$ cat src/rtl/mem_arbiter_pkg.sv
// Shared encodings for the instruction/data memory arbiter.
package mem_arbiter_pkg;

  typedef enum logic [1:0] {
    ARB_IDLE = 2'd0,
    ARB_REQ  = 2'd1,
    ARB_WAIT = 2'd2,
    ARB_DONE = 2'd3
  } arb_state_e;

  localparam logic ARB_OWNER_I = 1'b0;
  localparam logic ARB_OWNER_D = 1'b1;

endpackage

$ cat src/rtl/mem_arbiter.sv
// Arbitrates the core's fetch and data ports onto one single-port memory,
// one outstanding transaction at a time, data first with a fetch starvation guard.
module mem_arbiter
  import mem_arbiter_pkg::*;
#(
  parameter int ADDR_WIDTH   = 32,
  parameter int DATA_WIDTH   = 32,
  parameter int MAX_D_STREAK = 4,
  parameter int TIMEOUT      = 255
) (
  input  logic                    clk,
  input  logic                    reset,
  input  logic [ADDR_WIDTH-1:0]   imem_addr,
  input  logic                    imem_read,
  output logic [DATA_WIDTH-1:0]   imem_data,
  output logic                    imem_ready,
  input  logic [ADDR_WIDTH-1:0]   dmem_addr,
  input  logic [DATA_WIDTH-1:0]   dmem_data_out,
  input  logic                    dmem_read,
  input  logic                    dmem_write,
  input  logic [DATA_WIDTH/8-1:0] dmem_byte_enable,
  output logic [DATA_WIDTH-1:0]   dmem_data_in,
  output logic                    dmem_ready,
  output logic                    mem_req,
  output logic                    mem_we,
  output logic [ADDR_WIDTH-1:0]   mem_addr,
  output logic [DATA_WIDTH-1:0]   mem_wdata,
  output logic [DATA_WIDTH/8-1:0] mem_be,
  input  logic                    mem_ack,
  input  logic                    mem_rvalid,
  input  logic [DATA_WIDTH-1:0]   mem_rdata,
  output logic                    bus_error
);

  localparam int BE_W = DATA_WIDTH / 8;
  localparam int SW   = $clog2(MAX_D_STREAK + 1);
  localparam int TW   = (TIMEOUT > 2) ? $clog2(TIMEOUT) : 1;

  function automatic logic [SW-1:0] sat_inc(input logic [SW-1:0] v);
    return (v >= SW'(MAX_D_STREAK)) ? v : v + SW'(1);
  endfunction

  arb_state_e            state_q, state_d;
  logic                  owner_q, owner_d;
  logic [SW-1:0]         streak_q, streak_d;
  logic [TW-1:0]         tcnt_q, tcnt_d;
  logic                  mem_req_q, mem_req_d;
  logic                  mem_we_q, mem_we_d;
  logic [ADDR_WIDTH-1:0] mem_addr_q, mem_addr_d;
  logic [DATA_WIDTH-1:0] mem_wdata_q, mem_wdata_d;
  logic [BE_W-1:0]       mem_be_q, mem_be_d;
  logic                  imem_ready_q, imem_ready_d;
  logic                  dmem_ready_q, dmem_ready_d;
  logic                  bus_error_q, bus_error_d;
  logic [DATA_WIDTH-1:0] imem_data_q, imem_data_d;
  logic [DATA_WIDTH-1:0] dmem_data_in_q, dmem_data_in_d;

  logic                  d_pend, i_pend, d_wins, expired;
  logic                  finish, load;
  logic [DATA_WIDTH-1:0] load_val;

  assign d_pend  = dmem_read | dmem_write;
  assign i_pend  = imem_read;
  assign d_wins  = d_pend && (!i_pend || (streak_q < SW'(MAX_D_STREAK)));
  assign expired = (TIMEOUT != 0) && (tcnt_q == TW'(TIMEOUT - 1));

  always_comb begin
    state_d        = state_q;
    owner_d        = owner_q;
    streak_d       = streak_q;
    tcnt_d         = tcnt_q;
    mem_req_d      = mem_req_q;
    mem_we_d       = mem_we_q;
    mem_addr_d     = mem_addr_q;
    mem_wdata_d    = mem_wdata_q;
    mem_be_d       = mem_be_q;
    imem_ready_d   = 1'b0;
    dmem_ready_d   = 1'b0;
    bus_error_d    = 1'b0;
    imem_data_d    = imem_data_q;
    dmem_data_in_d = dmem_data_in_q;
    finish         = 1'b0;
    load           = 1'b0;
    load_val       = '0;

    case (state_q)
      ARB_IDLE: begin
        if (d_wins || i_pend) begin
          state_d     = ARB_REQ;
          mem_req_d   = 1'b1;
          tcnt_d      = '0;
          owner_d     = d_wins ? ARB_OWNER_D : ARB_OWNER_I;
          // A simultaneous read+write request is carried out as a write only.
          mem_we_d    = d_wins && dmem_write;
          mem_addr_d  = d_wins ? dmem_addr : imem_addr;
          mem_wdata_d = dmem_data_out;
          mem_be_d    = (d_wins && dmem_write) ? dmem_byte_enable : '1;
          streak_d    = (d_wins && i_pend) ? sat_inc(streak_q) : '0;
        end
      end
      ARB_REQ: begin
        tcnt_d = tcnt_q + TW'(1);
        if (mem_ack) begin
          if (mem_we_q) begin
            finish = 1'b1;
          end else if (mem_rvalid) begin
            finish   = 1'b1;
            load     = 1'b1;
            load_val = mem_rdata;
          end else begin
            state_d   = ARB_WAIT;
            mem_req_d = 1'b0;
          end
        end else if (expired) begin
          finish      = 1'b1;
          load        = 1'b1;
          bus_error_d = 1'b1;
        end
      end
      ARB_WAIT: begin
        tcnt_d = tcnt_q + TW'(1);
        if (mem_rvalid) begin
          finish   = 1'b1;
          load     = 1'b1;
          load_val = mem_rdata;
        end else if (expired) begin
          finish      = 1'b1;
          load        = 1'b1;
          bus_error_d = 1'b1;
        end
      end
      ARB_DONE: state_d = ARB_IDLE;
      default:  state_d = ARB_IDLE;
    endcase

    // Completion (normal or aborted) always returns the ready pulse to the owner.
    if (finish) begin
      state_d   = ARB_DONE;
      mem_req_d = 1'b0;
      if (owner_q == ARB_OWNER_D) begin
        dmem_ready_d = 1'b1;
        if (load) dmem_data_in_d = load_val;
      end else begin
        imem_ready_d = 1'b1;
        if (load) imem_data_d = load_val;
      end
    end
  end

  always_ff @(posedge clk) begin
    if (reset) begin
      state_q        <= ARB_IDLE;
      owner_q        <= ARB_OWNER_I;
      streak_q       <= '0;
      tcnt_q         <= '0;
      mem_req_q      <= 1'b0;
      mem_we_q       <= 1'b0;
      mem_addr_q     <= '0;
      mem_wdata_q    <= '0;
      mem_be_q       <= '0;
      imem_ready_q   <= 1'b0;
      dmem_ready_q   <= 1'b0;
      bus_error_q    <= 1'b0;
      imem_data_q    <= '0;
      dmem_data_in_q <= '0;
    end else begin
      state_q        <= state_d;
      owner_q        <= owner_d;
      streak_q       <= streak_d;
      tcnt_q         <= tcnt_d;
      mem_req_q      <= mem_req_d;
      mem_we_q       <= mem_we_d;
      mem_addr_q     <= mem_addr_d;
      mem_wdata_q    <= mem_wdata_d;
      mem_be_q       <= mem_be_d;
      imem_ready_q   <= imem_ready_d;
      dmem_ready_q   <= dmem_ready_d;
      bus_error_q    <= bus_error_d;
      imem_data_q    <= imem_data_d;
      dmem_data_in_q <= dmem_data_in_d;
    end
  end

  assign mem_req      = mem_req_q;
  assign mem_we       = mem_we_q;
  assign mem_addr     = mem_addr_q;
  assign mem_wdata    = mem_wdata_q;
  assign mem_be       = mem_be_q;
  assign imem_ready   = imem_ready_q;
  assign dmem_ready   = dmem_ready_q;
  assign bus_error    = bus_error_q;
  assign imem_data    = imem_data_q;
  assign dmem_data_in = dmem_data_in_q;

endmodule

$ cat config.mk
export PLATFORM = asap7
export DESIGN_NAME = mem_arbiter
export DESIGN_NICKNAME = d
export VERILOG_FILES = /design/src/rtl/mem_arbiter_pkg.sv /design/src/rtl/mem_arbiter.sv
export SDC_FILE = /design/constraint.sdc
export NUM_CORES = 1
export LEC_CHECK = 0
export BUFFER_PORTS_ARGS = -buffer_cell BUFx4_ASAP7_75t_R
export CORE_MARGIN = 1.5
export CORE_UTILIZATION = 50
export CORNER = TC
export DETAILED_ROUTE_END_ITERATION = 16
export PLACE_DENSITY = 0.88
export SLEW_MARGIN = 20
export SYNTH_ARGS = -nofsm -noshare
export SYNTH_HDL_FRONTEND = slang
export SYNTH_SLANG_ARGS = --single-unit
$ cat constraint.sdc
# times in ps, capacitances in fF
create_clock -name clk -period 350 [get_ports clk]
set_clock_uncertainty 10 [all_clocks]
set_input_delay 35 -clock clk [delete_from_list [all_inputs] [get_ports clk]]
set_output_delay 35 -clock clk [all_outputs]
set_load 2 [all_outputs]
Yosys cells after proc, flatten, opt, wreduce, memory -nomap -nowiden
Index checks and enable logic that the tools add are counted.
{"block": "word_totals", "regBits": 151, "in_bits": 139, "wordCells": 90}
{"block": "classes", "n_addsub": 2, "n_lt_le_gt_ge": 2, "n_eq_ne": 13, "mux": 36, "bitwise_logic": 3, "n_reduce_logical": 20}
{"operator": "$mux 32", "n": 4}
{"operator": "$pmux 32 s2", "n": 1}
{"operator": "$mux 1", "n": 16}
{"operator": "$pmux 8 s2", "n": 1}
{"operator": "$ne 3x3->1 const B", "n": 4}
{"operator": "$mux 2", "n": 5}
{"operator": "$ne 2x2->1 const B", "n": 5}
{"operator": "$reduce_and 5->1", "n": 2}
{"operator": "$reduce_and 3->1", "n": 3}
{"operator": "$add 8x1->8 const B", "n": 1}
{"operator": "$eq 8x8->1 const B", "n": 1}
{"operator": "$mux 8", "n": 1}
{"operator": "$pmux 1 s2", "n": 4}
{"operator": "$mux 3", "n": 2}
{"operator": "$pmux 2 s3", "n": 1}
{"operator": "$reduce_or 2->1", "n": 3}
{"operator": "$eq 2x2->1 const B", "n": 2}
{"operator": "$mux 4", "n": 1}
{"operator": "$reduce_and 2->1", "n": 2}
{"operator": "$reduce_bool 2->1", "n": 2}
{"operator": "$reduce_bool 4->1", "n": 1}
{"operator": "$add 3x1->3 const B", "n": 1}
{"operator": "$ge 3x3->1 const B", "n": 1}
{"operator": "$logic_and 1x1->1", "n": 3}
{"operator": "7 further kinds", "n": 9}

Logic depth before layout (Yosys ltp)
Gate-level depths: netlist of the first run.
{"block": "depth", "word_depth": 7, "depth_mapped": 8, "depth_no_buf": 5}

Least setup slack after synthesis of the first run
No wires, ideal clock.
{"block": "synth_timing", "kind": "reg2reg", "from": "register tcnt_q[2]", "to": "register imem_data_q[17], in the netlist imem_data[17]", "setup_time_ps": 6.8, "t_arrival_ps": 278.8, "required_time_ps": 333.2, "path_slack_ps": 54.4, "stages_incl_launch_ff": 8, "synth_period_minus_slack_ps": 295.6, "path_cell_list": "DFFHQNx1 OR4x1 OR5x1 AO21x1 OA21x2 BUFx12f BUFx6f AO222x2"}
{"block": "synth_via", "elab_chain_len": 5}
{"item": "start, declared", "line_no": "mem_arbiter.sv:46", "rtl": "logic [TW-1:0] tcnt_q, tcnt_d;"}
{"item": "start signal, assigned", "line_no": "mem_arbiter.sv:170", "rtl": "tcnt_q <= tcnt_d;"}
{"item": "$eq 8x8->1 *", "line_no": "mem_arbiter.sv:65", "rtl": "assign expired = (TIMEOUT != 0) && (tcnt_q == TW'(TIMEOUT - 1));"}
{"item": "$mux 1 *", "line_no": "mem_arbiter.sv:114, mem_arbiter.sv:126"}
{"item": "$mux 1, on equally long branches", "line_no": "mem_arbiter.sv:122, mem_arbiter.sv:103"}
{"item": "$pmux 1 s2", "line_no": "mem_arbiter.sv:86", "rtl": "case (state_q)"}
{"item": "$reduce_and 3->1 (no line) *"}
{"item": "end signal, assigned", "line_no": "mem_arbiter.sv:179", "rtl": "imem_data_q <= imem_data_d;"}
{"item": "end, declared", "line_no": "mem_arbiter.sv:55", "rtl": "logic [DATA_WIDTH-1:0] imem_data_q, imem_data_d;"}
Every way passes the cells marked *; elsewhere a longest branch is shown, timed or not.
A chain may end at the register's enable or synchronous reset.

Worst setup path in the final report of the first run
{"block": "layout_timing", "from": "register tcnt_q[2]", "to": "register imem_data_q[1], in the netlist imem_data[1]"}
Same word-level chain as after synthesis.

==> run metrics, run 1 <==
status completed; setup_tns 0 ps; die area 316 µm²; gpl congestion 0.565; slowest library cell on the worst path DFFHQNx1; RSZ-0062 raised after global routing no; Area Growth Syn to Fin 35.4%; Relative slew margins 0.313; Synthesis Warnings 1; FMAX 2950 MHz; post-synth top area share 0.404; kind of critical path register to register; Seq/Total Area, Yosys 0.404; M4 WL 371 µm; DRC Markers 0; syn_area_per_cell 0.124 µm²; total track usage 0.105; peak supply drop 0.00388 V; CTS tree built; ant diodes 0; clock network latency to the later pin of the worst-skew pair 84 ps; synthesized flop and latch total 151; input/output buffers 275; Die Height 17.8 µm; Cell Chain, Critical Path OR4x1 -> OR5x1 -> AO21x1 -> OA21x2 -> BUFx6f -> AO222x2; pre-CTS setup slack 34.5 ps; 1st-iter DRT viols 268; synth cell count leaders DFFHQNx1 (151), INVx1 (151), NOR2x1 (102); Clk pwr share 0.314; Clock transition at path regs 17 ps; ANT nets after route 0; Crit. End Element register; post-synthesis cell type count 32; Async S/R FF share, synth 0; final setup margin 11.5 ps; Sequential Power Share 0.385; Vias 9069; share of cells above drive strength 1 0.543; Post-Syn Instances 879; Net Sw Frac 0.293; Vias per Instance 6.92; crit-path max FO 64; Syn Nets 1018; Resize count post-CTS 0; clk root buf BUFx4; Avg WL per Cell 2.16 µm; startpoint types register; routed wire length 2.84 mm; Starting Density 0.507; DRT M2 WL 920 µm; internal cell power 1220 µW; post-route clock period utilization 0.967; vias in the first global route 8532; post-synthesis cell area 109 µm²; Top FF cell, synth DFFHQNx1; top post-synthesis cells by area DFFHQNx1 (40%), NOR2x1 (8.2%), AND2x2 (8.1%); Tightest Pin Transition 220 ps; Final nets 1329; Critical Path AT 405 ps; first-pass GRT wire length 4.34 mm; GR Overflow Total 0; Leak Pwr 0.146 µW; Worst path max stage delay 69 ps; num ports 276; Clock Path Buffers 2; data required time at the worst endpoint 417 ps; Hold Fails Final Rpt 0; largest net degree at the start of global routing 79; Psw 505 µW; Hold WC Path Type input port to register; dominant cell type by area after synthesis DFFHQNx1; combinational share of power 0.301; Slew Limit Fails 0; H-tree Lvls 4; endpoints failing setup 0; core area 215 µm²; router iterations before antenna repair 4; post-layout min period 338 ps; PD cells 11700 nW/µm²; number of max-cap violations 0; HPWL after detailed placement 2.01 mm; DR WL M3 1.30 mm; die width 17.8 µm; clk sinks 151; std cell rows 54; TritonCTS buffer count 17
-- sequential cells by signal, summed over array words and instances, names as in the netlist --
name	flops
dmem_data_in	32
imem_data	32
mem_addr	32
mem_wdata	32
tcnt_q	8
mem_be	4
streak_q	3
state_q	2
bus_error	1
dmem_ready	1
imem_ready	1
mem_req	1
mem_we	1
owner_q	1
-- power by group through the flow --
| stage | Clock (µW) | Sequential (µW) | Combinational, µW |
|---|---|---|---|
| 6_report | 541 | 663 | 519 |
| 5_1_grt | 560 | 666 | 541 |
| 4_1_cts | 545 | 663 | 520 |
| 3_5_place_dp | 0 | 680 | 505 |
| 3_3_place_gp | 0 | 680 | 502 |
| 2_1_floorplan | 0 | 674 | 339 |
-- worst max-delay path, delay by kind of cell (launching register included) --
family | cells | cell delay [ps]
compound gates | 3 | 110
simple gates | 2 | 90
flops | 1 | 69
buf+inv | 1 | 27
-- through the flow --
stage	power [µW]	hold slack [ps]	util	instances	instance area, µm²
2_1_floorplan	1010	50.3	-	879	109
3_3_place_gp	1180	54.9	0.634	1207	136
3_5_place_dp	1180	55.2	0.634	1207	136
4_1_cts	1730	0.378	0.686	1309	147
5_1_grt	1770	1.27	0.687	1311	148
6_report	1720	3.83	0.687	1311	148
-- cell usage in the layout (no fill, tap or decap), drive strengths merged --
master   instances
OAI21            1
AND3            38
BUF            386
NAND2            9
XOR2             1
AO222           32
AND2           101
AO221           33
OAI22            2
OR2             33
OR5              1
AND5             1
XNOR2            2
NOR2           102
AND4             2
AOI21            5
OA211           68
AO32             1
AO21             5
NOR3             2
OR3             40
OR4              6
OA21            17
AOI211           1
NAND3            1
OA22             1
CKINVDC          1
INV            160
DFFHQN         151
-- worst paths after layout --
| path | cells past startpoint | end | startpoint | slack, ps |
|---|---|---|---|---|
| max | 6 | imem_data[1] | tcnt_q[2] | 12 |
| min | 5 | state_q[0] | mem_ack | 4 |
| max reg2reg | 6 | imem_data[1] | tcnt_q[2] | 12 |
| min reg2reg | 1 | dmem_ready | owner_q | 54 |
-- per-layer routing --
layer / share of wire / track usage / up-vias
M5: 0.086 / 0.0575 / 4
M3: 0.46 / 0.203 / 685
M1: - / - / 3552
M6: 0 / 0 / 4
M4: 0.13 / 0.0513 / 207
M7: 0 / 0 / -
M2: 0.32 / 0.207 / 4617
-- layout make-up --
type	count	area [µm²]
Clock buffer	22	4.86
Clock inverter	10	1.36
Fill cell	979	67.3
Inverter	151	6.63
Multi-Input combinational cell	505	52.2
Sequential cell	151	44.0
Tap cell	108	3.15
Timing Repair Buffer	364	35.4
-- cell families after synthesis --
logic type             Yosys count  synth area share
AO/OA/AOI/OAI                  166             0.201
XOR/XNOR                         3           0.00441
buffers and inverters          223             0.117
flip-flops                     151             0.404
AND/OR/NAND/NOR                336             0.273
-- repair_timing --
| item | in CTS | in global routing |
|---|---|---|
| hold buffers | 70 | 2 |
| setup buffers | 0 | 0 |
| hold endpoints to repair | 104 | 2 |
Note: power is estimated with default switching activity, not from simulation.
==> run 2: changes to the inputs <==
--- a/config.mk
+++ b/config.mk
@@ -9,6 +9,7 @@
 export CORE_MARGIN = 1.5
 export CORE_UTILIZATION = 50
 export CORNER = TC
+export CTS_BUF_LIST = BUFx4_ASAP7_75t_R BUFx8_ASAP7_75t_R
 export DETAILED_ROUTE_END_ITERATION = 16
 export PLACE_DENSITY = 0.88
 export SLEW_MARGIN = 20
==> run 2 against run 1 <==
  * Final area decreased by 2.8%
  * Non-clock buffer count down 34
  * Cell count down 2.6%
  * Hold slack better by 1.9 ps
  * Maximum frequency is 0.38% lower
  * Largest power group unchanged
==> run metrics, run 2 (synthesis gave the netlist of run 1 again) <==
status completed; DRC Markers 0 (unchanged); Crit. End Element register; Die Height 17.8 µm (unchanged); Cell Chain, Critical Path OR4x1 -> OR5x1 -> AO21x1 -> OA21x2 -> BUFx6f -> AO222x2; Avg WL per Cell 2.18 µm (+0.74%); startpoint types register; router iterations before antenna repair 5 (+1); commonest cells after routing, fill and taps aside BUFx4 (276), INVx1 (150), DFFHQNx1 (150), NOR2x1 (102), AND2x2 (101); Critical Path Start tcnt_q[2]; CP top delay family compound AO/OA/AOI/OAI gates; input/output buffers 275 (unchanged); share of cells above drive strength 1 0.530 (-0.0133); total track usage 0.103 (-0.00211); GR Overflow Total 0 (unchanged); std cell rows 54 (unchanged); Clock Path Buffers 2 (unchanged); Vias per Instance 7.00 (+1.2%); Starting Density 0.507 (unchanged); pre-CTS setup slack 34.5 ps (unchanged); ant diodes 0 (unchanged); peak supply drop 0.00443 V (+14%); Resize count post-CTS 0 (unchanged); HPWL after detailed placement 2.01 mm (unchanged); Vias 8944 (-1.4%); number of max-cap violations 0 (unchanged); Worst path max stage delay 69 ps (about the same); Leak Pwr 0.140 µW (-3.7%); PD cells 11000 nW/µm² (-5.9%); Clock transition at path regs 20 ps (+3 ps); postcts setup bufs 0 (unchanged); Final nets 1295 (-2.6%); die width 17.8 µm (unchanged); Tightest Pin Transition 208 ps (-11.8 ps); routed wire length 2.78 mm (-1.9%); post-route clock period utilization 0.971 (+0.00372); RSZ-0062 raised after global routing no; TritonCTS buffer count 17 (unchanged); num ports 276 (unchanged); FMAX 2940 MHz (-0.38%); gpl congestion 0.565 (unchanged); clk sinks 151 (unchanged); H-tree Lvls 4 (unchanged); Worst Hold Launch dmem_data_out[22]; DRT M2 WL 896 µm (-2.6%); core area 215 µm² (unchanged); first-pass GRT wire length 4.26 mm (-2.0%); vias in the first global route 8335 (-2.3%); R2R Path Start tcnt_q[2]; DR WL M3 1.23 mm (-5.4%); M4 WL 373 µm (+0.54%); clk root buf BUFx4; CTS tree built; Hold WC Path Type input port to register; Relative slew margins 0.350 (+0.0368); kind of critical path register to register; endpoints failing setup 0 (unchanged); largest net degree at the start of global routing 79 (unchanged); final setup margin 10.2 ps (-1.30 ps); die area 316 µm² (unchanged); clock network latency to the later pin of the worst-skew pair 79 ps (-5 ps); Area Growth Syn to Fin 31.7%; Crit path buffers/inverters 1 (unchanged); ANT nets after route 0 (unchanged); data required time at the worst endpoint 412 ps (-5 ps); commonest non-fill, non-tap cell in the layout BUFx4; post-layout min period 340 ps (+1.30 ps); crit-path max FO 64 (unchanged); Slew Limit Fails 0 (unchanged); setup_tns 0 ps (unchanged); Critical Path AT 401 ps (-4 ps); 1st-iter DRT viols 314 (+17%); slowest library cell on the worst path DFFHQNx1; Hold Fails Final Rpt 0 (unchanged)
-- run 2: metal layers --
| metal | global-route usage | up-vias |
|---|---|---|
| M1 | - | 3484 |
| M2 | 0.204 | 4542 |
| M3 | 0.187 | 698 |
| M4 | 0.0528 | 212 |
| M5 | 0.0675 | 4 |
| M6 | 0 | 4 |
| M7 | 0 | - |
-- run 2: through the flow --
step | utilization | power [µW] | hold WS [ps] | area, µm² | cells
after floorplan | - | 1010 | 50.3 | 109 | 879
after global placement | 0.634 | 1180 | 54.9 | 136 | 1207
after detailed placement | 0.634 | 1180 | 55.2 | 136 | 1207
after CTS | 0.668 | 1580 | 3.19 | 144 | 1277
after global routing | 0.668 | 1620 | 0.0627 | 144 | 1277
final | 0.668 | 1580 | 5.75 | 144 | 1277
-- run 2: final timing paths --
| kind | depth (start not counted) | to | slack [ps] |
|---|---|---|---|
| max | 6 | imem_data[1] | 10 |
| min | 3 | mem_wdata[22] | 6 |
| max reg2reg | 6 | imem_data[1] | 10 |
| min reg2reg | 1 | dmem_ready | 54 |
-- run 2: area by class of cell --
class | instances | area (µm²)
fill | 1022 | 71.4
multi-input combinational | 505 | 52.2
sequential | 151 | 44.0
timing repair buffer | 330 | 32.9
inverter | 151 | 6.63
tap | 108 | 3.15
clock buffer | 17 | 2.90
clock inverter | 15 | 1.71
-- run 2: timing repair --
action | 4_1_cts | 5_1_grt
setup endpoints to repair | 0 | 0
hold endpoints to repair | 68 | 0
hold buffers | 38 | 0
-- run 2: power breakdown --
group | internal, µW | leakage [µW] | switching, µW
Sequential | 624 | 0.0338 | 36.8
Combinational | 276 | 0.101 | 235
Clock | 184 | 0.00578 | 222
-- run 2: worst register-to-register path, stage by stage (launching register included) --
cell	delay (ps)
DFFHQNx1	69
OR4x1	42
OR5x1	48
AO21x1	28
OA21x2	21
BUFx6f	26
AO222x2	90
==> run 3: changes to the inputs <==
--- a/config.mk
+++ b/config.mk
@@ -7,10 +7,11 @@
 export LEC_CHECK = 0
 export BUFFER_PORTS_ARGS = -buffer_cell BUFx4_ASAP7_75t_R
 export CORE_MARGIN = 1.5
-export CORE_UTILIZATION = 50
+export CORE_UTILIZATION = 48
 export CORNER = TC
 export CTS_BUF_LIST = BUFx4_ASAP7_75t_R BUFx8_ASAP7_75t_R
 export DETAILED_ROUTE_END_ITERATION = 16
+export GPL_TIMING_DRIVEN = 0
 export PLACE_DENSITY = 0.88
 export SLEW_MARGIN = 20
 export SYNTH_ARGS = -nofsm -noshare
==> constraint.sdc (replaced) <==
# times in ps, capacitances in fF
create_clock -name clk -period 310 [get_ports clk]
set_clock_uncertainty 10 [all_clocks]
set_input_delay 31 -clock clk [delete_from_list [all_inputs] [get_ports clk]]
set_output_delay 31 -clock clk [all_outputs]
set_load 2 [all_outputs]
==> run 3 against run 2 <==
  * Non-clock buffer count up 91
  * Power grew 16%
  * Die area grew 3.5%
  * Global-route usage grew 0.82 points
==> run metrics, run 3 (synthesis gave the netlist of run 1 again) <==
Crit. End Element register; router iterations before antenna repair 4 (-1); core area 223 µm² (+3.7%); DRT M2 WL 1.04 mm (+16%); M4 WL 318 µm (-15%); total track usage 0.111 (+0.00816); Hold WC Path Type input port to register; pre-CTS setup slack 0.680 ps (-33.8 ps); Die Height 18.1 µm (+1.7%); global routing M2 resource utilization 0.224 (+0.0197); Critical Path AT 364 ps (-38 ps); Avg WL per Cell 2.24 µm (+2.9%); gpl congestion 0.574 (+1.4%); DRC Markers 0 (unchanged); ANT nets after route 0 (unchanged); endpoints failing setup 0 (unchanged); die area 327 µm² (+3.5%); GR Overflow Total 0 (unchanged); commonest cells after routing, fill and taps aside BUFx4 (276), INVx1 (151), DFFHQNx1 (151), BUFx2 (136), NOR2x1 (102); std cell rows 55 (+1.9%); ant diodes 0 (unchanged); kind of critical path register to register; share of cells above drive strength 1 0.562 (+0.0324); first-pass GRT wire length 4.62 mm (+8.4%); H-tree Lvls 4 (unchanged); DR WL M3 1.47 mm (+20%); HPWL after detailed placement 2.36 mm (+18%); vias in the first global route 8948 (+7.4%); crit-path max FO 10 (-84%); num ports 276 (unchanged); input/output buffers 274 (-0.36%); Clock Path Buffers 2 (unchanged); PD cells 12100 nW/µm² (+10%); Vias per Instance 6.88 (-1.7%); Leak Pwr 0.149 µW (+6.1%); data required time at the worst endpoint 374 ps (-38 ps); clk root buf BUFx4; startpoint types register; final setup margin 9.94 ps (-0.255 ps); RSZ-0062 raised after global routing no; post-route clock period utilization 0.968 (-0.00294); Area Growth Syn to Fin 38.4%; setup_tns 0 ps (unchanged); routed wire length 3.07 mm (+10%); GR Layer Usage M4 0.0442 (-0.00863); post-layout min period 300 ps (-39.7 ps); Clock transition at path regs 20 ps (about the same); commonest non-fill, non-tap cell in the layout BUFx4; final design utilization 0.677 (+0.00889); 1st-iter DRT viols 270 (-14%); peak supply drop 0.00472 V (+6.5%); clock network latency to the later pin of the worst-skew pair 80 ps (+2 ps); Final nets 1386 (+7.0%); clk sinks 151 (unchanged); Vias 9428 (+5.4%); largest net degree at the start of global routing 17 (-78%); CTS tree built; FMAX 3330 MHz (+13%); Starting Density 0.489 (-0.0182); die width 18.1 µm (+1.7%); Tightest Pin Transition 68.7 ps (-139 ps); busiest grt layer M3; Slew Limit Fails 0 (unchanged); grt M3 use 0.224 (+0.0369); TritonCTS buffer count 17 (unchanged); status completed; fin area 151 µm² (+5.1%); dpl cell area 140 µm² (+3.0%); Relative slew margins 0.785 (+0.435); number of max-cap violations 0 (unchanged); Hold Fails Final Rpt 0 (unchanged)
==> run 3: cell count changes in the layout (fill, tap and decap cells not counted), sizes merged <==
cell,change
INV,-2
CKINVDC,+2
BUF,+91
==> run 3: critical path: stages (launching register included) <==
cell and delay (ps):
DFFHQNx1 59, OR4x1 40, OR5x1 40, AO21x1 29, OA21x2 25, BUFx12f 22
BUFx12f 20, AO222x2 42
==> run 3: final cells by class <==
type                    instances  area [µm²]
clock inverters                15        2.10
plain buffers                  72        6.33
clock buffers                  17        2.90
fillers                      1018        72.1
flip-flops and latches        151        44.0
inverters                     151        6.60
well taps                     110        3.21
multi-input cells             505        52.2
repair buffers                349        33.5
==> run 3: final timing paths <==
| kind | start | to | slack (ps) | depth (start not counted) |
|---|---|---|---|---|
| worst max-delay path | tcnt_q[3] | imem_data[4] | 10 | 7 |
| worst min-delay path | mem_ack | state_q[0] | 3 | 5 |
| worst max register to register | tcnt_q[3] | imem_data[4] | 10 | 7 |
| worst min register to register | mem_be[1] | mem_be[1] | 58 | 2 |
==> run 3: power breakdown <==
| group | leakage, µW | internal, µW | switching [µW] |
|---|---|---|---|
| Clock | 0.00573 | 207 | 251 |
| Sequential | 0.0338 | 704 | 38.6 |
| Combinational | 0.110 | 338 | 288 |
| Total | 0.149 | 1250 | 577 |
==> run 3: layer usage <==
metal,part of all wire,vias up
M5,0.077,0
M3,0.48,680
M2,0.34,4855
M1,-,3666
M7,0,-
M6,0,0
M4,0.10,227
==> run 3: what timing repair did <==
item / 4_1_cts / 5_1_grt
hold buffers: 67 / 5
pin swaps: 0 / 1
gates cloned: 0 / 1
endpoints found under the hold margin: 102 / 5
setup endpoints to repair: 29 / 27
setup buffers: 1 / 1
gates resized for setup: 0 / 2
==> run 3: metrics by stage <==
stage | instances | power, µW | hold slack (ps)
2_1_floorplan | 879 | 1140 | 46.3
3_3_place_gp | 1263 | 1360 | 57.7
3_5_place_dp | 1263 | 1370 | 58.1
4_1_cts | 1363 | 1830 | 0.478
5_1_grt | 1370 | 1870 | 0.0937
6_report | 1370 | 1830 | 3.46
